File: src/rtl/fluor_pkg.sv
// rtl/fluor_pkg.sv - shared types and defaults for the fluorescence measurement sequencer
package fluor_pkg;

  localparam int DEF_CNT_W = 32;
  localparam int DEF_IDX_W = 16;
  localparam int DEF_TOT_W = 48;
  localparam int MIN_TIME  = 2;

  typedef enum logic [2:0] {
    IDLE,
    CONFIG,
    SETTLE,
    INTEGRATE,
    REPORT
  } state_e;

endpackage

File: src/rtl/fluor_sat_accum.sv
// rtl/fluor_sat_accum.sv - saturating run-total accumulator with clear and sticky saturation flag
module fluor_sat_accum
  import fluor_pkg::*;
#(
  parameter int TOT_W = DEF_TOT_W
) (
  input  logic             clk,
  input  logic             resetn,
  input  logic             clear,
  input  logic             add_en,
  input  logic [TOT_W-1:0] add_val,
  output logic [TOT_W-1:0] total,
  output logic             sat
);

  logic [TOT_W-1:0] total_q, total_d;
  logic             sat_q, sat_d;
  logic [TOT_W:0]   sum;

  always_comb begin
    sum     = {1'b0, total_q} + {1'b0, add_val};
    total_d = total_q;
    sat_d   = sat_q;
    if (clear) begin
      total_d = '0;
      sat_d   = 1'b0;
    end else if (add_en) begin
      if (sum[TOT_W]) begin
        total_d = '1;
        sat_d   = 1'b1;
      end else begin
        total_d = sum[TOT_W-1:0];
      end
    end
  end

  always_ff @(posedge clk) begin
    if (!resetn) begin
      total_q <= '0;
      sat_q   <= 1'b0;
    end else begin
      total_q <= total_d;
      sat_q   <= sat_d;
    end
  end

  assign total = total_q;
  assign sat   = sat_q;

endmodule

File: src/rtl/fluorescence_measurement_sequencer.sv
// rtl/fluorescence_measurement_sequencer.sv - drives the photon-counting core through one measurement run
// Define FLUOR_SEQ_TIMEOUT_EN to add an INTEGRATE watchdog (integration time + TMO_MARGIN clocks).
module fluorescence_measurement_sequencer
  import fluor_pkg::*;
#(
  parameter int CNT_W = DEF_CNT_W,
  parameter int IDX_W = DEF_IDX_W,
  parameter int TOT_W = DEF_TOT_W
`ifdef FLUOR_SEQ_TIMEOUT_EN
  ,
  parameter int TMO_MARGIN = 1024
`endif
) (
  input  logic             clock_50_mhz,
  input  logic             reset_n,
  input  logic             start,
  input  logic             abort,
  input  logic [IDX_W-1:0] cfg_num_windows,
  input  logic [CNT_W-1:0] cfg_integration_time,
  input  logic [CNT_W-1:0] cfg_modulation_period,
  input  logic [IDX_W-1:0] cfg_settle_cycles,
  output logic [CNT_W-1:0] core_integration_time,
  output logic [CNT_W-1:0] core_modulation_period,
  output logic             core_light_en,
  output logic             core_count_en,
  output logic             core_clear,
  input  logic             core_window_done,
  input  logic [CNT_W-1:0] core_add_count,
  input  logic [CNT_W-1:0] core_sub_count,
  output logic             res_valid,
  input  logic             res_ready,
  output logic [CNT_W-1:0] res_data,
  output logic [IDX_W-1:0] res_index,
  output logic             res_last,
  output logic             busy,
  output logic             done,
  output logic             aborted,
  output logic [TOT_W-1:0] total_count,
  output logic             total_sat
);

  state_e           state_q, state_d;
  logic [IDX_W-1:0] num_win_q, num_win_d;
  logic [IDX_W-1:0] win_idx_q, win_idx_d;
  logic [IDX_W-1:0] settle_cnt_q, settle_cnt_d;
  logic [CNT_W-1:0] int_time_q, int_time_d;
  logic [CNT_W-1:0] mod_period_q, mod_period_d;
  logic [CNT_W-1:0] res_data_q, res_data_d;
  logic [IDX_W-1:0] res_index_q, res_index_d;
  logic             res_valid_q, res_valid_d;
  logic             res_last_q, res_last_d;
  logic             light_q, light_d;
  logic             count_q, count_d;
  logic             clear_q, clear_d;
  logic             done_q, done_d;
  logic             aborted_q, aborted_d;
  logic             acc_clear, acc_add;
  logic             kill;

`ifdef FLUOR_SEQ_TIMEOUT_EN
  logic [CNT_W:0] wd_q, wd_d;
  logic [CNT_W:0] wd_limit;

  // wd_q is 0 on the first INTEGRATE cycle, so the abort lands exactly limit clocks after entry
  assign wd_limit = {1'b0, int_time_q} + (CNT_W+1)'(TMO_MARGIN) - 1'b1;
  assign wd_d     = (state_q == INTEGRATE) ? wd_q + 1'b1 : '0;
  assign kill     = abort || ((state_q == INTEGRATE) && (wd_q == wd_limit));

  always_ff @(posedge clock_50_mhz) begin
    if (!reset_n) wd_q <= '0;
    else          wd_q <= wd_d;
  end
`else
  assign kill = abort;
`endif

  always_comb begin
    state_d      = state_q;
    num_win_d    = num_win_q;
    win_idx_d    = win_idx_q;
    settle_cnt_d = settle_cnt_q;
    int_time_d   = int_time_q;
    mod_period_d = mod_period_q;
    res_data_d   = res_data_q;
    res_index_d  = res_index_q;
    res_valid_d  = res_valid_q;
    res_last_d   = res_last_q;
    light_d      = light_q;
    count_d      = count_q;
    clear_d      = 1'b0;
    done_d       = 1'b0;
    aborted_d    = 1'b0;
    acc_clear    = 1'b0;
    acc_add      = 1'b0;

    // abort outranks window_done and the result handshake in every active state
    if (state_q != IDLE && kill) begin
      state_d     = IDLE;
      res_valid_d = 1'b0;
      light_d     = 1'b0;
      count_d     = 1'b0;
      aborted_d   = 1'b1;
    end else begin
      case (state_q)
        IDLE: begin
          if (start) begin
            num_win_d    = cfg_num_windows;
            settle_cnt_d = cfg_settle_cycles;
            win_idx_d    = '0;
            int_time_d   = (cfg_integration_time < CNT_W'(MIN_TIME)) ? CNT_W'(MIN_TIME) : cfg_integration_time;
            mod_period_d = (cfg_modulation_period < CNT_W'(MIN_TIME)) ? CNT_W'(MIN_TIME) : cfg_modulation_period;
            acc_clear    = 1'b1;
            if (cfg_num_windows == '0) begin
              done_d = 1'b1;
            end else begin
              state_d = CONFIG;
              clear_d = 1'b1;
              light_d = 1'b1;
            end
          end
        end
        CONFIG: begin
          if (settle_cnt_q == '0) begin
            state_d = INTEGRATE;
            clear_d = 1'b1;
            count_d = 1'b1;
          end else begin
            state_d = SETTLE;
          end
        end
        SETTLE: begin
          if (settle_cnt_q <= IDX_W'(1)) begin
            state_d = INTEGRATE;
            clear_d = 1'b1;
            count_d = 1'b1;
          end else begin
            settle_cnt_d = settle_cnt_q - 1'b1;
          end
        end
        INTEGRATE: begin
          if (core_window_done) begin
            res_data_d  = (core_add_count >= core_sub_count) ? core_add_count - core_sub_count : '0;
            res_index_d = win_idx_q;
            res_last_d  = (win_idx_q == num_win_q - 1'b1);
            res_valid_d = 1'b1;
            count_d     = 1'b0;
            state_d     = REPORT;
          end
        end
        REPORT: begin
          if (res_ready) begin
            res_valid_d = 1'b0;
            acc_add     = 1'b1;
            if (res_last_q) begin
              light_d = 1'b0;
              done_d  = 1'b1;
              state_d = IDLE;
            end else begin
              win_idx_d = win_idx_q + 1'b1;
              clear_d   = 1'b1;
              count_d   = 1'b1;
              state_d   = INTEGRATE;
            end
          end
        end
        default: state_d = IDLE;
      endcase
    end
  end

  always_ff @(posedge clock_50_mhz) begin
    if (!reset_n) begin
      state_q      <= IDLE;
      num_win_q    <= '0;
      win_idx_q    <= '0;
      settle_cnt_q <= '0;
      int_time_q   <= CNT_W'(MIN_TIME);
      mod_period_q <= CNT_W'(MIN_TIME);
      res_data_q   <= '0;
      res_index_q  <= '0;
      res_valid_q  <= 1'b0;
      res_last_q   <= 1'b0;
      light_q      <= 1'b0;
      count_q      <= 1'b0;
      clear_q      <= 1'b0;
      done_q       <= 1'b0;
      aborted_q    <= 1'b0;
    end else begin
      state_q      <= state_d;
      num_win_q    <= num_win_d;
      win_idx_q    <= win_idx_d;
      settle_cnt_q <= settle_cnt_d;
      int_time_q   <= int_time_d;
      mod_period_q <= mod_period_d;
      res_data_q   <= res_data_d;
      res_index_q  <= res_index_d;
      res_valid_q  <= res_valid_d;
      res_last_q   <= res_last_d;
      light_q      <= light_d;
      count_q      <= count_d;
      clear_q      <= clear_d;
      done_q       <= done_d;
      aborted_q    <= aborted_d;
    end
  end

  fluor_sat_accum #(
    .TOT_W (TOT_W)
  ) u_accum (
    .clk     (clock_50_mhz),
    .resetn  (reset_n),
    .clear   (acc_clear),
    .add_en  (acc_add),
    .add_val ({{(TOT_W-CNT_W){1'b0}}, res_data_q}),
    .total   (total_count),
    .sat     (total_sat)
  );

  assign core_integration_time  = int_time_q;
  assign core_modulation_period = mod_period_q;
  assign core_light_en          = light_q;
  assign core_count_en          = count_q;
  assign core_clear             = clear_q;
  assign res_valid              = res_valid_q;
  assign res_data               = res_data_q;
  assign res_index              = res_index_q;
  assign res_last               = res_last_q;
  assign busy                   = (state_q != IDLE);
  assign done                   = done_q;
  assign aborted                = aborted_q;

endmodule

File: config.mk
export PLATFORM = asap7
export DESIGN_NAME = fluorescence_measurement_sequencer
export DESIGN_NICKNAME = d
export VERILOG_FILES = /design/src/rtl/fluor_pkg.sv /design/src/rtl/fluor_sat_accum.sv /design/src/rtl/fluorescence_measurement_sequencer.sv
export SDC_FILE = /design/constraint.sdc
export NUM_CORES = 1
export LEC_CHECK = 0
export BUFFER_PORTS_ARGS = -buffer_cell BUFx2_ASAP7_75t_R
export CAP_MARGIN = 20
export CORE_ASPECT_RATIO = 1.2
export CORE_UTILIZATION = 45
export CORNER = TC
export DETAILED_ROUTE_END_ITERATION = 6
export PLACE_DENSITY = 0.69
export SLEW_MARGIN = 10
export SYNTH_ARGS = -nofsm -noshare
export SYNTH_HDL_FRONTEND = slang
export SYNTH_HIERARCHICAL = 1
export SYNTH_MINIMUM_KEEP_SIZE = 0
export SYNTH_SLANG_ARGS = --single-unit
File: constraint.sdc
# times in ps, capacitances in fF
create_clock -name clock_50_mhz -period 944 [get_ports clock_50_mhz]
set_clock_uncertainty 5 [all_clocks]
set_input_delay 94.4 -clock clock_50_mhz [delete_from_list [all_inputs] [get_ports clock_50_mhz]]
set_output_delay 94.4 -clock clock_50_mhz [all_outputs]
set_load 10 [all_outputs]
# Word-level counts from Yosys, hierarchy flattened
# Cells that the tools add are included.
# op_classes
n_addsub	5
order_cmp	4
eq_ne	14
n_mux	52
n_bitwise	2
reduce_logical	20
# ops
op	n
2-to-1 mux 32 bit	3
2-to-1 mux 16 bit	5
< comparator 32 x 2 -> 1 bit (second input constant)	2
one-hot mux 16 bit (2 select lines)	2
adder 48 x 32 -> 49 bit	1
2-to-1 mux 48 bit	1
greater-or-equal comparator 32 bit	1
logical NOT 16 bit	2
subtractor 16 x 1 -> 16 bit (second input constant)	2
subtractor 32 bit	1
2-to-1 mux 1 bit	29
!= test 2 bit (second input constant)	9
adder 16 x 1 -> 16 bit (second input constant)	1
== test 16 bit	1
less-or-equal comparator 16 x 1 -> 1 bit (second input constant)	1
2-to-1 mux 3 bit	5
one-hot mux 3 bit (5 select lines)	1
AND reduction 5 bit	3
AND reduction 3 bit	3
one-hot mux 1 bit (4 select lines)	2
== test 3 x 2 -> 1 bit (second input constant)	2
one-hot mux 1 bit (2 select lines)	3
AND reduction 6 bit	1
nonzero test 2 bit	3
11 further kinds	13
# word_totals
register_bits	219
inputBits	166
output_inout_bits	169
elab_cells	114

# Longest topological paths before layout
# Gate-level depths: netlist of the first run.
# depth
word_depth	4
ltp_mapped	15
depth_no_buf	12

# Modules after synthesis
# Netlist of the first run, hierarchy kept.
# by_module_without_submodules
mod	instances	cells_each	area_each_um2	seq_area_each_um2
fluorescence_measurement_sequencer	1	1239	152.026	49.572
fluor_sat_accum	1	795	93.079	14.288

# Least setup slack after synthesis of the first run
# OpenSTA, ideal clock, no wires.
# synth_timing
path_kind	reg2reg
from	register res_data_q[1] (netlist: res_data[1])
to	register u_accum.total_q[14] (netlist: u_accum/total[14])
setup_time_ps	20.2
t_arrival_ps	472.3
t_required_ps	918.8
path_slack_ps	446.5
stages_incl_launch_ff	16
n_path_buf	3
period_less_slack_ps	497.5
cell_sequence	DFFHQNx1 > INVx1 > INVx1 > FAx1 > AO21x1 > AO22x1 > AOI221x1 > OA211x2 > OA211x2 > BUFx6f > OA21x2 > BUFx6f > BUFx6f > AO21x1 > NAND2x1 > AND3x2
# synth_between
elab_chain_len	2
# synth_rtl
item	line_no	rtl
start: declaration	fluorescence_measurement_sequencer.sv:48	logic [CNT_W-1:0] res_data_q, res_data_d;
start signal: assignment	fluorescence_measurement_sequencer.sv:195	res_data_q <= res_data_d;
adder 48 x 32 -> 49 bit	fluor_sat_accum.sv:21	sum = {1'b0, total_q} + {1'b0, add_val};
2-to-1 mux 48 bit	fluor_sat_accum.sv:28	if (sum[TOT_W]) begin
end signal: assignment	fluor_sat_accum.sv:42	total_q <= total_d;
end: declaration	fluor_sat_accum.sv:16	logic [TOT_W-1:0] total_q, total_d;
# No other way between the ends.
# A chain may end at the register's enable or synchronous reset.

# Final worst setup path of the first run
# layout_timing
from	register res_data_q[0] (netlist: res_data[0])
to	register u_accum.total_q[33] (netlist: u_accum/total[33])
# The elaborated chain is that of the path after synthesis.

==> results.md, run 1 <==
- The sum of routed wire segments on M2 is ~2300 um.
- The number of fill cells is 2909.
- The first global-routing pass estimated between 9000 and 10000 um of wire.
- The synthesized design contains 219 register bits.
- For this design the ratio of total power to cell area is between 3000 and 4000 mW/mm^2.
- The library cell used most frequently in the layout, excluding fill and tap cells, is BUFx2_ASAP7_75t_R.
- The first detailed-routing pass took 4 iterations.
- The sum of overflow across all layers after global routing is 0.
- The number of DRC markers in iteration 0 is about 330.
- The instance count after placement with tap cells included is 2537.
- Counting distinct cell types in the post-synthesis netlist gives a little under 50.
- The area share of xor/xnor cells in the synthesized design is 0.1027.
- The buffer levels on the longest clock path is 3.
- The finished layout holds between 2000 and 3000 standard cells, fillers aside.
- The post-synthesis compound-gate area fraction is 0.2917.
- The path class of the tightest hold or removal check is in -> reg.
- The total area inside the core boundary comes to approximately 540 um^2.
- The number of slew-limit violations in the final report is 0.
- Gates resized during post-CTS repair numbered 0.
- The number of placed I/O pins is ~340.
- At the end of routability-driven placement, the weighted congestion stood at slightly above 0.6.
- The total setup violations reported at the end of the flow is 0.
- For this configuration, the core starts out at a cell density of 0.4539.
- Subtracting the final worst setup slack from the clock period gives 558.9 ps.
- Clock-pin slew was measured on the worst setup and hold paths at 18 ps.
- Of the total synthesized cell area, the portion taken by AND, OR, NAND and NOR gates is 0.2416.
- The synthesized-area fraction occupied by adder cells is 0.02790.
- The total M3 wirelength after detailed routing is around 3100 um.
- Of all nets on the critical path, the largest fanout is 32.
- The clock tree from TritonCTS is built.
- The floorplan step defined a die boundary enclosing roughly 640 um^2.
- The final worst setup slack is between 300 and 400 ps.
- After routing, the total negative slack on setup checks comes to 0 ps.
- In the synthesized netlist, the number of instances is between 2000 and 2500.
- The mean instance size in the synthesized netlist is ~0.12 um^2.
- In this run the post-CTS setup repair buffer count came out at 0.
- The H-tree depth is 1.
- For this run, the number of Yosys warnings is 33.
- The top achievable clock speed is around 1800 MHz.
- The placed cell area is roughly 270 um^2.
- The data required time of the critical path is between 1000 and 1500 ps.
- The register area is roughly 64 um^2.
- The die is 27.57 um tall.
- The worst setup path is of the reg -> reg kind.
- Entering global routing, the biggest net connects just under 100 pins.
- The clock reaches the later pin of the worst-skew pair after between 80 and 90 ps.
- The proportion of synthesized flip-flops having asynchronous set or reset is 0.
- The area of all placed cells without fillers is 278.3 um^2.
- Total power for the finished layout comes to around 1.1 mW.
- The worst hold slack is ~27 ps.
- Dividing the detail-routed via count by the number of cells gives approximately 7.7.
- The kind of start point of the critical path is a flop.
- The number of input and output port buffers inserted is about 330.
- The largest family of logic cells by synthesized area is compound AO/OA/AOI/OAI gates.
- IR analysis of the VDD net gives a maximum drop of 1.647 mV.
- 0 antenna diodes ended up in the layout.
- In the final design database the tool counted 2536 nets.
- The flow ran to the end, and the final reports show no timing, DRC or antenna violations.
- The post-detailed-route wirelength per cell is 2.476 um.
- The area of the multi-input gates is roughly 160 um^2.
- After synthesis the cells add up to roughly 250 um^2.
- Detailed placement finished with a half-perimeter wire length of between 5000 and 6000 um.
- The relative max-transition margin is 0.2025.
- The worst setup path is captured at a flop.
- In the final layout, the share of cells above drive strength 1 is 0.5040.
- The share of the cycle needed by the critical path after routing is 0.5921.
- The routed via count is approximately 20000.
- Setup repair after global routing left no endpoint under its margin.
- The pin slew with the least headroom to its limit is around 260 ps.
- The number of design rule violations left after detail routing is 0.
- The number of rows in the core area is 94.
- Prior to clock tree synthesis, the placed netlist has a worst setup slack of 388.9 ps.
- The analysis attributes to cell leakage a power of about 270 nW.
- The leading register cell type out of synthesis is DFFHQNx1_ASAP7_75t_R.
- The number of sinks on the clock net is between 200 and 250.
- The cell at the root of the clock tree is BUFx8_ASAP7_75t_R.
- The layout overhead on the synthesized area is 13.54%.
- The library cells used most frequently in the layout, excluding fill and tap cells, are BUFx2_ASAP7_75t_R, INVx1_ASAP7_75t_R, DFFHQNx1_ASAP7_75t_R.
- The data arrival time of the critical path is around 620 ps.
- The hold violation count in the final report is 0.
- The x dimension of the die is about 23 um.
- The routed length on M4 is ~660 um.
- Once detail routing completed, the nets flagged for antenna violations numbered 0.
- The max-cap check violation count is 0.
- In this run, post-CTS hold repair placed 0 buffers.
- Summed over all layers, the routed wires come to 6350 um.
- The number of buffers added by the clock tree synthesis step is 15.
- The final core utilization is 0.5154.
- The via count of the first global-routing pass is about 18000.
- The total global routing track utilization is 0.1141.
- The share of synthesized area occupied by flip-flops and latches is 0.2605.
==> cells in the mapped netlist (all sizes together) (6+ instances only) <==
library cell | number | area share
DFFHQN | 219 | 0.26
AND3 | 98 | 0.035
AO31 | 12 | 0.011
OAI22 | 6 | 0.0036
AND4 | 22 | 0.0092
OA21 | 94 | 0.039
NOR2 | 26 | 0.0093
OA211 | 176 | 0.084
AO21 | 129 | 0.046
AOI21 | 54 | 0.026
AO32 | 22 | 0.010
OA31 | 11 | 0.0098
XNOR2 | 122 | 0.080
AO22 | 40 | 0.021
NAND3 | 9 | 0.0059
MAJ | 49 | 0.026
BUF | 82 | 0.027
OR3 | 45 | 0.016
XOR2 | 35 | 0.023
OAI21 | 26 | 0.012
OR2 | 93 | 0.033
INV | 265 | 0.048
AO221 | 17 | 0.010
OR4 | 20 | 0.0083
AND2 | 208 | 0.075
AND5 | 8 | 0.0038
OR5 | 15 | 0.0071
NAND2 | 102 | 0.037
==> layout make-up <==
type                       instances  area share
timing repair buffer             339     0.09059
inverter                         265     0.04238
multi-input combinational       1467      0.5847
tie                               61    0.009588
sequential                       219      0.2295
clock inverter                     4    0.002305
clock buffer                      22     0.02127
tap                              188     0.01970
==> logic make-up (layout without fill, tap and decap cells) <==
logic type,count (synthesis),in the layout
AO/OA/AOI/OAI,610,610
XOR/XNOR,157,157
adder cells (fa/ha/maj),51,51
buffers and inverters,347,630
flip-flops,219,219
other,1,61
AND/OR/NAND/NOR,649,649
==> layer usage <==
layer  up-vias  part of all wire  global-route usage
M2       10720              0.36              0.2457
M3        1193              0.49              0.2441
M4         226              0.10             0.03871
M1        7693                 -                   -
M6           6                 0                   0
M5           6             0.036             0.02469
M7           -            0.0016                   0
==> final timing paths <==
kind,start,end,slack (ps),cells after the start
max,res_data[0]$_SDFFE_PN0P_,u_accum/total[33]$_SDFFE_PP0P_,385,12
min,abort,aborted$_SDFF_PN0_,27,2
max reg2reg,res_data[0]$_SDFFE_PN0P_,u_accum/total[33]$_SDFFE_PP0P_,385,12
min reg2reg,u_accum/total[35]$_SDFFE_PP0P_,u_accum/total[35]$_SDFFE_PP0P_,60,1
==> where the power goes <==
group          internal (mW)  switching [mW]
sequential             0.343          0.0252
clock                  0.135           0.108
combinational          0.199           0.273
==> registers in the layout, indices dropped and copies added (netlist names) <==
name and cells:
core_count_en 1, res_index 16, core_light_en 1, u_accum/sat 1
res_valid 1, win_idx_q 16, core_modulation_period 32, done 1
aborted 1, core_clear 1, num_win_q 16, u_accum/total 48
core_integration_time 32, settle_cnt_q 16, state_q 3, res_data 32
res_last 1
==> critical path, cell delays in order (launching register included) <==
cell                  delay (ps)
DFFHQNx1_ASAP7_75t_R          49
INVx1_ASAP7_75t_R             23
NAND2x1_ASAP7_75t_R           21
FAx1_ASAP7_75t_R              34
AO21x1_ASAP7_75t_R            28
AO22x1_ASAP7_75t_R            30
AOI221x1_ASAP7_75t_R          28
OA211x2_ASAP7_75t_R           43
OA211x2_ASAP7_75t_R           47
OAI21x1_ASAP7_75t_R          118
AO211x2_ASAP7_75t_R           62
OA21x2_ASAP7_75t_R            22
OA211x2_ASAP7_75t_R           26
Note: power is estimated with default switching activity, not from simulation.
==> run 2: changes to the inputs <==
Settings changed: ABC_AREA from default to 1, PLACE_DENSITY 0.69 to 0.7.
Clock period 944 ps to 460 ps, I/O delays scaled along.
==> run 2 against run 1 <==
Compared with the run above:
- sequential power increased by 98%
- first-iteration DRC count decreased by 10%
- combinational power increased by 110%
- global-route usage increased by 0.25 points
==> results.md, run 2 <==
- Setup repair after global routing left no endpoint under its margin.
- The number of slew-limit violations in the final report was 0 (unchanged).
- The final sum of negative setup slack was 0 ps (unchanged).
- The routed length on M4 was 735 um (+11%).
- The sum of overflow across all layers after global routing is 0 (unchanged).
- The proportion of synthesized flip-flops having asynchronous set or reset came to 0 (unchanged).
- The die outline height is 29.55 um (+7.2%).
- The final weighted congestion in routability-driven placement is 0.6116 (-1.3%).
- The max-cap check violation count is 0 (unchanged).
- The cell seen most often among critical-path stages is AOI21x1_ASAP7_75t_R.
- The via count of the first global-routing pass is 21640 (+20%).
- The number of buffers added by the clock tree synthesis step is 15 (unchanged).
- The peak supply drop is 4.017 mV (+140%).
- The type of the setup path with the least slack is reg -> reg.
- The kind of start point of the critical path is a flop.
- The pin slew with the least headroom to its limit is 259.5 ps (+4.337 ps).
- The most used flip-flop cell after synthesis is DFFHQNx1_ASAP7_75t_R.
- The sum of routed wire segments on M2 is 2436 um (+5.5%).
- The number of buffers added to fix hold violations after cts came to 166 (+166).
- The post-detailed-route via-to-cell ratio is 6.833 (-12%).
- The number of gates given a new drive strength after cts came to 0 (unchanged).
- The full die area is 737.7 um^2 (+15%).
- The source-to-sink clock delay at the later pin of the worst-skew pair is 88 ps (about the same).
- The power density normalized to cell area came to 6673 mW/mm^2 (+71%).
- The data required time of the critical path is 524 ps (-486 ps).
- The leakage power is 300.8 nW (+11%).
- The flow ran to the end, and the final reports show no timing, DRC or antenna violations.
- The type of the tightest min-delay check is in -> reg.
- The x dimension of the die came to 24.96 um (+7.1%).
- The final antenna diode count was 0 (unchanged).
- The top achievable clock speed is 2375 MHz (+33%).
- The data arrival time of the critical path is 485 ps (-140 ps).
- The number of input and output port buffers inserted came to 334 (unchanged).
- The global-route wire length before repair is 11090 um (+17%).
- The placeable core region is 624.4 um^2 (+16%).
- Ranked by instance count, the synthesized netlist is headed by INVx1_ASAP7_75t_R, NAND2x1_ASAP7_75t_R, NOR2x1_ASAP7_75t_R.
- The number of rows in the core area is 101 (+7.4%).
- The depth of the worst register-to-register path is 12 (unchanged).
- The tree is rooted in a BUFx8_ASAP7_75t_R.
- Sorting the synthesized cells by area gives the leading types as DFFHQNx1_ASAP7_75t_R, AOI21x1_ASAP7_75t_R, NAND2x1_ASAP7_75t_R.
- The count of buffer and inverter cells on the critical path is 3 (+2).
- The startpoint of the most critical setup path is res_data[0]$_SDFFE_PN0P_.
- The netlist area before placement came to 284.7 um^2 (+16%).
- TritonCTS built the clock tree.
- The hold violation count in the final report came to 0 (unchanged).
- The cell with the biggest individual delay on the critical path is DFFHQNx1_ASAP7_75t_R.
- The cell count after synthesis is 2598 (+28%).
- The stage delay of the slowest cell on the critical path is 50 ps (-68 ps).
- The share of synthesized area occupied by flip-flops and latches is 0.2243 (-0.03624).
- The cell type with the largest total area after synthesis is DFFHQNx1_ASAP7_75t_R.
- The detailed-routing iteration count for the pre-antenna-repair pass was 4 (unchanged).
- The hold path depth came to 4 (+2).
- The count of nets left with antenna violations after detail routing is 0 (unchanged).
- The number of placed I/O pins was 335 (unchanged).
- Compared with the post-synthesis result, the final layout area differs by 15.33%.
- The largest net degree at the start of global routing is 86 (-12%).
- The worst setup path is captured at a flop.
- The origin of the critical flop-to-flop path is res_data[0]$_SDFFE_PN0P_.
- The H-tree depth was 1 (unchanged).
- Traced cell by cell, the critical path runs through INVx1 > NAND2x1 > FAx1 > INVx1 > OAI21x1 > NAND2x2 > AOI21x1 > OAI21x1 > AOI21x1 > NOR3x2 > BUFx6f > AOI21x1.
- The launch instance of the worst min-delay path is cfg_settle_cycles[11].
- The buffer levels on the longest clock path is 3 (unchanged).
- The number of buffers inserted to repair setup after CTS is 0 (unchanged).
- The number of design rule violations left after detail routing came to 0 (unchanged).
- Leaving out fill and tap cells, the most frequent cell in the layout is INVx1_ASAP7_75t_R.
- The share of the cycle needed by the critical path after routing is 0.9154 (+0.3233).
- The number of flip-flops under the largest register name came to 48 (unchanged).
- Leaving out fill and tap cells, the most frequent cells in the layout are INVx1_ASAP7_75t_R, BUFx2_ASAP7_75t_R, NAND2x1_ASAP7_75t_R.
- The relative max-transition margin was 0.1889 (-0.01355).
- The number of DRC markers in iteration 0 is 296 (-10%).
- The warning count from the yosys run is 33 (unchanged).
- The total power draw is 2.191 mW (+100%).
- The post-detailed-route wirelength per cell was 2.180 um (-12%).
- The endpoint identified for the worst register-to-register timing path is u_accum/total[30]$_SDFFE_PP0P_.
- The detailed placement HPWL was 5936 um (+18%).
- The total wirelength of the detailed-routed design was 7186 um (+13%).
- The clock period minus final worst setup slack is 421.1 ps (-137.8 ps).
- The initial standard-cell utilization of the core was 0.4560 (+0.002074).
- The path with the worst hold slack has its endpoint at settle_cnt_q[11]$_SDFFE_PN0P_.
- The total global routing track utilization is 0.1167 (+0.002549).
- The total setup violations reported at the end of the flow is 0 (unchanged).
- The total M3 wirelength after detailed routing is 3814 um (+21%).
- The largest fanout on the critical path is 21 (-34%).
- The proportion of layout cells with a drive suffix above 1 is 0.3513 (-0.1527).
- The share of Yosys cell area claimed by the top area cell type was 0.2243 (-0.03624).
- In the post-synthesis netlist, the cell with the most instances is INVx1_ASAP7_75t_R.
- The number of sinks on the clock net came to 219 (unchanged).
- The final net count is 3253 (+28%).
- The worst reg-to-reg setup slack is 39 ps (-346 ps).
- The clock-pin transition on the worst setup and hold timing paths came to 19 ps (about the same).
- The distinct cell type count of the synthesized netlist was 42 (-14%).
- The post-synthesis register bit count is 219 (unchanged).
- The mean instance size in the synthesized netlist is 0.1096 um^2 (-9.1%).
- The dominant delay contributor by cell family on the critical path is compound AO/OA/AOI/OAI gates.
- The routed via count came to 22520 (+13%).
==> run 2: cell count changes after synthesis, moves of 155 or more <==
cell,previous run,this run
AOI21x1_ASAP7_75t_R,54,232
INVx1_ASAP7_75t_R,254,506
NAND2x1_ASAP7_75t_R,101,305
NOR2x1_ASAP7_75t_R,26,241
OA211x2_ASAP7_75t_R,176,21
OAI21x1_ASAP7_75t_R,26,191
==> run 2: layout make-up <==
class	count	area [um^2]
inverters	530	23.68
clock buffers	18	5.045
flip-flops and latches	219	63.86
multi-input cells	1767	189.1
fillers	3191	296.0
well taps	202	5.890
repair buffers	518	38.26
tie cells	34	1.487
clock inverters	8	1.035
==> run 2: where the power goes <==
part,internal (mW),leakage [nW],switching (mW)
registers,0.688,48.6,0.0416
clock network,0.242,8.88,0.225
logic,0.382,243,0.612
total,1.31,301,0.879
==> run 2: per-layer routing <==
layer	up-vias	track usage	share of wire
M1	9095	-	-
M2	12020	0.2324	0.34
M3	1190	0.2683	0.53
M4	218	0.04192	0.10
M5	4	0.01843	0.028
M6	0	0	0
M7	-	0	0
==> run 2: tightest hold or removal path, cell delays in order <==
cell,delay (ps)
BUFx2_ASAP7_75t_R,15
AO21x1_ASAP7_75t_R,21
NAND2x1_ASAP7_75t_R,14
AOI21x1_ASAP7_75t_R,11
==> run 2: cells by family (layout without fill, tap and decap cells) <==
kind of cell,count (synthesis),after routing,share of synthesized area
xor+xnor,165,165,0.09331
other cells,1,34,0.0001536
simple gates,808,808,0.2669
flops,219,219,0.2243
fa+ha+maj,2,2,0.001434
compound gates,792,792,0.3025
buf+inv,611,1074,0.1114
==> run 2: how the worst max path moves through the flow <==
stage	slack, ps	end	cells past startpoint
2_1_floorplan	26	u_accum/total[35]$_SDFFE_PP0P_	12
3_3_place_gp	51	u_accum/total[28]$_SDFFE_PP0P_	12
3_5_place_dp	49	u_accum/total[28]$_SDFFE_PP0P_	12
4_1_cts	45	u_accum/total[28]$_SDFFE_PP0P_	12
5_1_grt	21	u_accum/total[29]$_SDFFE_PP0P_	12
6_report	39	u_accum/total[30]$_SDFFE_PP0P_	12
==> run 2: through the flow <==
step,std cells,setup WS (ps),cell area [um^2],util,hold WS [ps]
after detailed placement,3103,48.89,310.1,0.4966,49.82
final,3296,38.90,328.3,0.5259,4.182
after floorplan,2631,26.13,286.1,-,46.38
after global placement,3103,51.04,310.1,0.4966,48.25
after CTS,3295,44.97,328.3,0.5258,0.1477
after global routing,3296,20.69,328.3,0.5259,0.006960
==> run 3: changes to the inputs <==
Settings changed: PLACE_DENSITY 0.7 to 0.72, SYNTH_HIERARCHICAL 1 to default, SYNTH_MINIMUM_KEEP_SIZE 0 to default.
==> run 3 against run 2 <==
Compared with the run above:
- global-route usage down 0.41 points
- via count down 18%
- non-clock buffer count up 2
==> results.md, run 3 <==
- The run finished with clean final reports.
- The peak supply drop is 4.348 mV (+8.3%).
- Setup repair after global routing left no endpoint under its margin.
- The clock period minus final worst setup slack is 400.1 ps (-20.96 ps).
- The proportion of layout cells with a drive suffix above 1 is 0.3866 (+0.03528).
- The die outline height is 26.93 um (-8.9%).
- The number of rows in the core area came to 92 (-8.9%).
- The netlist area before placement was 233.0 um^2 (-18%).
- The buffer levels on the longest clock path is 3 (unchanged).
- The total global routing track utilization is 0.1125 (-0.004146).
- The sum of routed wire segments on M2 is 1991 um (-18%).
- Among all cell types in the netlist, the one instantiated most often is INVx1_ASAP7_75t_R.
- The detailed placement HPWL is 4605 um (-22%).
- The type of the setup path with the least slack is reg -> reg.
- After synthesis, the cell types taking the most area are DFFHQNx1_ASAP7_75t_R, AOI21x1_ASAP7_75t_R, INVx1_ASAP7_75t_R.
- The largest net degree at the start of global routing is 113 (+31%).
- The via count of the first global-routing pass is 17940 (-17%).
- In this run the worst hold path is classified as in -> reg.
- The detailed-routing iteration count for the pre-antenna-repair pass came to 4 (unchanged).
- The leakage power was 257.8 nW (-14%).
- The area of all placed cells without fillers is 278.1 um^2 (-15%).
- STA classifies the critical path startpoint as a flop.
- The distinct cell type count of the synthesized netlist is 44 (+4.8%).
- The placeable core region came to 515.1 um^2 (-18%).
- The placed cell area is 260.5 um^2 (-16%).
- The final core utilization is 0.5398 (+0.01395).
- The most common cell after layout, fill and taps aside is BUFx2_ASAP7_75t_R.
- For this run, the leading register cell type out of synthesis is DFFHQNx1_ASAP7_75t_R.
- The count of nets left with antenna violations after detail routing was 0 (unchanged).
- The final worst setup slack is 59.87 ps (+20.96 ps).
- The power density normalized to cell area is 5410 mW/mm^2 (-19%).
- The root buffer cell chosen for the clock tree is BUFx8_ASAP7_75t_R.
- The switching power share of the total is 0.3280 (-0.07325).
- The mean instance size in the synthesized netlist is 0.1155 um^2 (+5.4%).
- The full die area was 613.1 um^2 (-17%).
- The max-cap check violation count was 0 (unchanged).
- The data arrival time of the critical path is 464 ps (-21 ps).
- The internal cell power came to 1.011 mW (-23%).
- The hold violation count in the final report is 0 (unchanged).
- The proportion of power drawn by flip-flops and latches came to 0.416 (+0.083).
- The final weighted congestion in routability-driven placement was 0.5618 (-8.1%).
- The warning count from the yosys run is 1 (-97%).
- The data required time of the critical path was 524 ps (about the same).
- The source-to-sink clock delay at the later pin of the worst-skew pair was 83 ps (-5 ps).
- The clock share of power was 0.283 (+0.070).
- The post-detailed-route via-to-cell ratio was 6.846 (+0.18%).
- The sum of overflow across all layers after global routing is 0 (unchanged).
- The total setup violations reported at the end of the flow is 0 (unchanged).
- The pin slew with the least headroom to its limit is 236.7 ps (-22.89 ps).
- The number of input and output port buffers inserted was 334 (unchanged).
- The sort of element at the end of the critical path is a flop.
- The part of the total power dissipated in combinational logic came to 0.301 (-0.153).
- The number of sinks on the clock net came to 219 (unchanged).
- The global-route wire length before repair came to 9049 um (-18%).
- The area of the multi-input gates came to 147.8 um^2 (-22%).
- The post-detailed-route wirelength per cell is 2.154 um (-1.2%).
- The layout overhead on the synthesized area is 19.34%.
- The number of slew-limit violations in the final report was 0 (unchanged).
- In the layout the commonest cells are BUFx2_ASAP7_75t_R, INVx1_ASAP7_75t_R, DFFHQNx1_ASAP7_75t_R.
- The proportion of synthesized flip-flops having asynchronous set or reset is 0 (unchanged).
- The number of buffers inserted to repair setup after CTS is 0 (unchanged).
- The relative max-transition margin is 0.2605 (+0.07152).
- The biggest area contributor in the post-synthesis netlist is DFFHQNx1_ASAP7_75t_R.
- The pre-CTS setup slack came to 24.51 ps (-24.38 ps).
- The final net count was 2670 (-18%).
- The x dimension of the die came to 22.77 um (-8.8%).
- The top achievable clock speed is 2499 MHz (+5.2%).
- The total M3 wirelength after detailed routing is 2986 um (-22%).
- The number of fill cells was 2654 (-17%).
- The share of synthesized area occupied by flip-flops and latches is 0.2741 (+0.04979).
- The number of placed I/O pins is 335 (unchanged).
- The cell count after synthesis is 2017 (-22%).
- The H-tree depth is 1 (unchanged).
- By count the netlist is led by INVx1_ASAP7_75t_R, DFFHQNx1_ASAP7_75t_R, NAND2x1_ASAP7_75t_R.
- The final antenna diode count is 0 (unchanged).
- The final sum of negative setup slack is 0 ps (unchanged).
- The net count after synthesis is approximately 2200.
- The net switching component of the power is 0.4934 mW (-44%).
- The share of Yosys cell area claimed by the top area cell type is 0.2741 (+0.04979).
- The routed length on M4 is 670 um (-8.8%).
- The largest fanout on the critical path is 17 (-19%).
- The number of DRC markers in iteration 0 is 209 (-29%).
- The share of the cycle needed by the critical path after routing is 0.8699 (-0.04558).
- The routed via count is 18440 (-18%).
- The initial standard-cell utilization of the core was 0.4523 (-0.003651).
- The post-synthesis register bit count is 219 (unchanged).
- The clock tree from TritonCTS is built.
- The number of flip-flops under the largest register name is 48 (unchanged).
- The register area is 63.86 um^2 (unchanged).
- The total wirelength of the detailed-routed design is 5800 um (-19%).
- The number of buffers added by the clock tree synthesis step is 14 (-1).
- The clock-pin transition on the worst setup and hold timing paths is 17 ps (about the same).
- The number of design rule violations left after detail routing is 0 (unchanged).
## run 3: cell types whose count changed after synthesis, moves of 55 or more
cell	before	now
OAI21x1_ASAP7_75t_R	191	92
NOR2x1_ASAP7_75t_R	241	156
AOI21x1_ASAP7_75t_R	232	177
AO22x1_ASAP7_75t_R	2	76
INVx1_ASAP7_75t_R	506	379
NAND2x1_ASAP7_75t_R	305	185
OA21x2_ASAP7_75t_R	197	113
## run 3: layer usage
layer	global-route usage	vias up	share of wire
M7	0	-	0
M6	0	0	0
M5	0.02019	2	0.026
M4	0.03238	159	0.12
M3	0.2510	1042	0.51
M2	0.2378	9780	0.34
M1	-	7453	-
## run 3: final timing paths
kind / startpoint / to / slack [ps] / depth (start not counted)
setup / recovery: state_q[1]$_SDFFE_PP0P_ / settle_cnt_q[7]$_SDFFE_PN0P_ / 60 / 10
hold reg to reg: core_integration_time[0]$_SDFFE_PN0P_ / core_integration_time[0]$_SDFFE_PN0P_ / 48 / 1
setup reg to reg: state_q[1]$_SDFFE_PP0P_ / settle_cnt_q[7]$_SDFFE_PN0P_ / 60 / 10
hold / removal: cfg_settle_cycles[8] / settle_cnt_q[8]$_SDFFE_PN0P_ / 3 / 4
## run 3: timing repair
| action | in CTS | in global routing |
|---|---|---|
| endpoints found under the hold margin | 92 | 0 |
| endpoints found under the setup margin | 0 | 1 |
| hold buffers | 170 | 0 |
| resized for setup | 0 | 1 |
## run 3: final cells by class
| type | count | share of cell area |
|---|---|---|
| Clock buffer | 18 | 0.01715 |
| Clock inverter | 5 | 0.001416 |
| Inverter | 394 | 0.06308 |
| Multi-Input combinational cell | 1353 | 0.5314 |
| Sequential cell | 219 | 0.2297 |
| Tap cell | 184 | 0.01930 |
| Timing Repair Buffer | 520 | 0.1380 |
## run 3: power by group through the flow
stage,logic (mW),registers [mW],clock network (mW)
finish,0.452,0.626,0.426
global route,0.470,0.626,0.450
CTS,0.449,0.626,0.433
detailed placement,0.423,0.645,0
global placement,0.420,0.644,0
floorplan,0.347,0.642,0
## run 3: cell families after synthesis
group                      count (synthesis)  synth area share
and+or+nand+nor                          623            0.2531
AOI/OAI and AO/OA                        584            0.2809
buffers and inverters                    445           0.09174
DFF                                      219            0.2741
xor gates and xnor gates                 138           0.09499
adders and majority gates                  8          0.005131
## run 3: through the flow
stage          cells  hold WS, ps  power, mW
2_1_floorplan   2017        46.33     0.9891
3_3_place_gp    2500        47.71      1.064
3_5_place_dp    2500        48.23      1.068
4_1_cts         2693       0.2573      1.508
5_1_grt         2693       0.4148      1.545
6_report        2693        2.525      1.504
## run 3: worst max-delay path, cell delays in order, from the launching register on
cell and delay (ps):
DFFHQNx1_ASAP7_75t_R 79, NAND2x2_ASAP7_75t_R 21, NOR2x1_ASAP7_75t_R 28, NAND2x1_ASAP7_75t_R 32, INVx1_ASAP7_75t_R 19, AO21x1_ASAP7_75t_R 22
OAI21x1_ASAP7_75t_R 38, INVx2_ASAP7_75t_R 60, OAI21x1_ASAP7_75t_R 33, AO21x1_ASAP7_75t_R 31, NOR2x1_ASAP7_75t_R 11
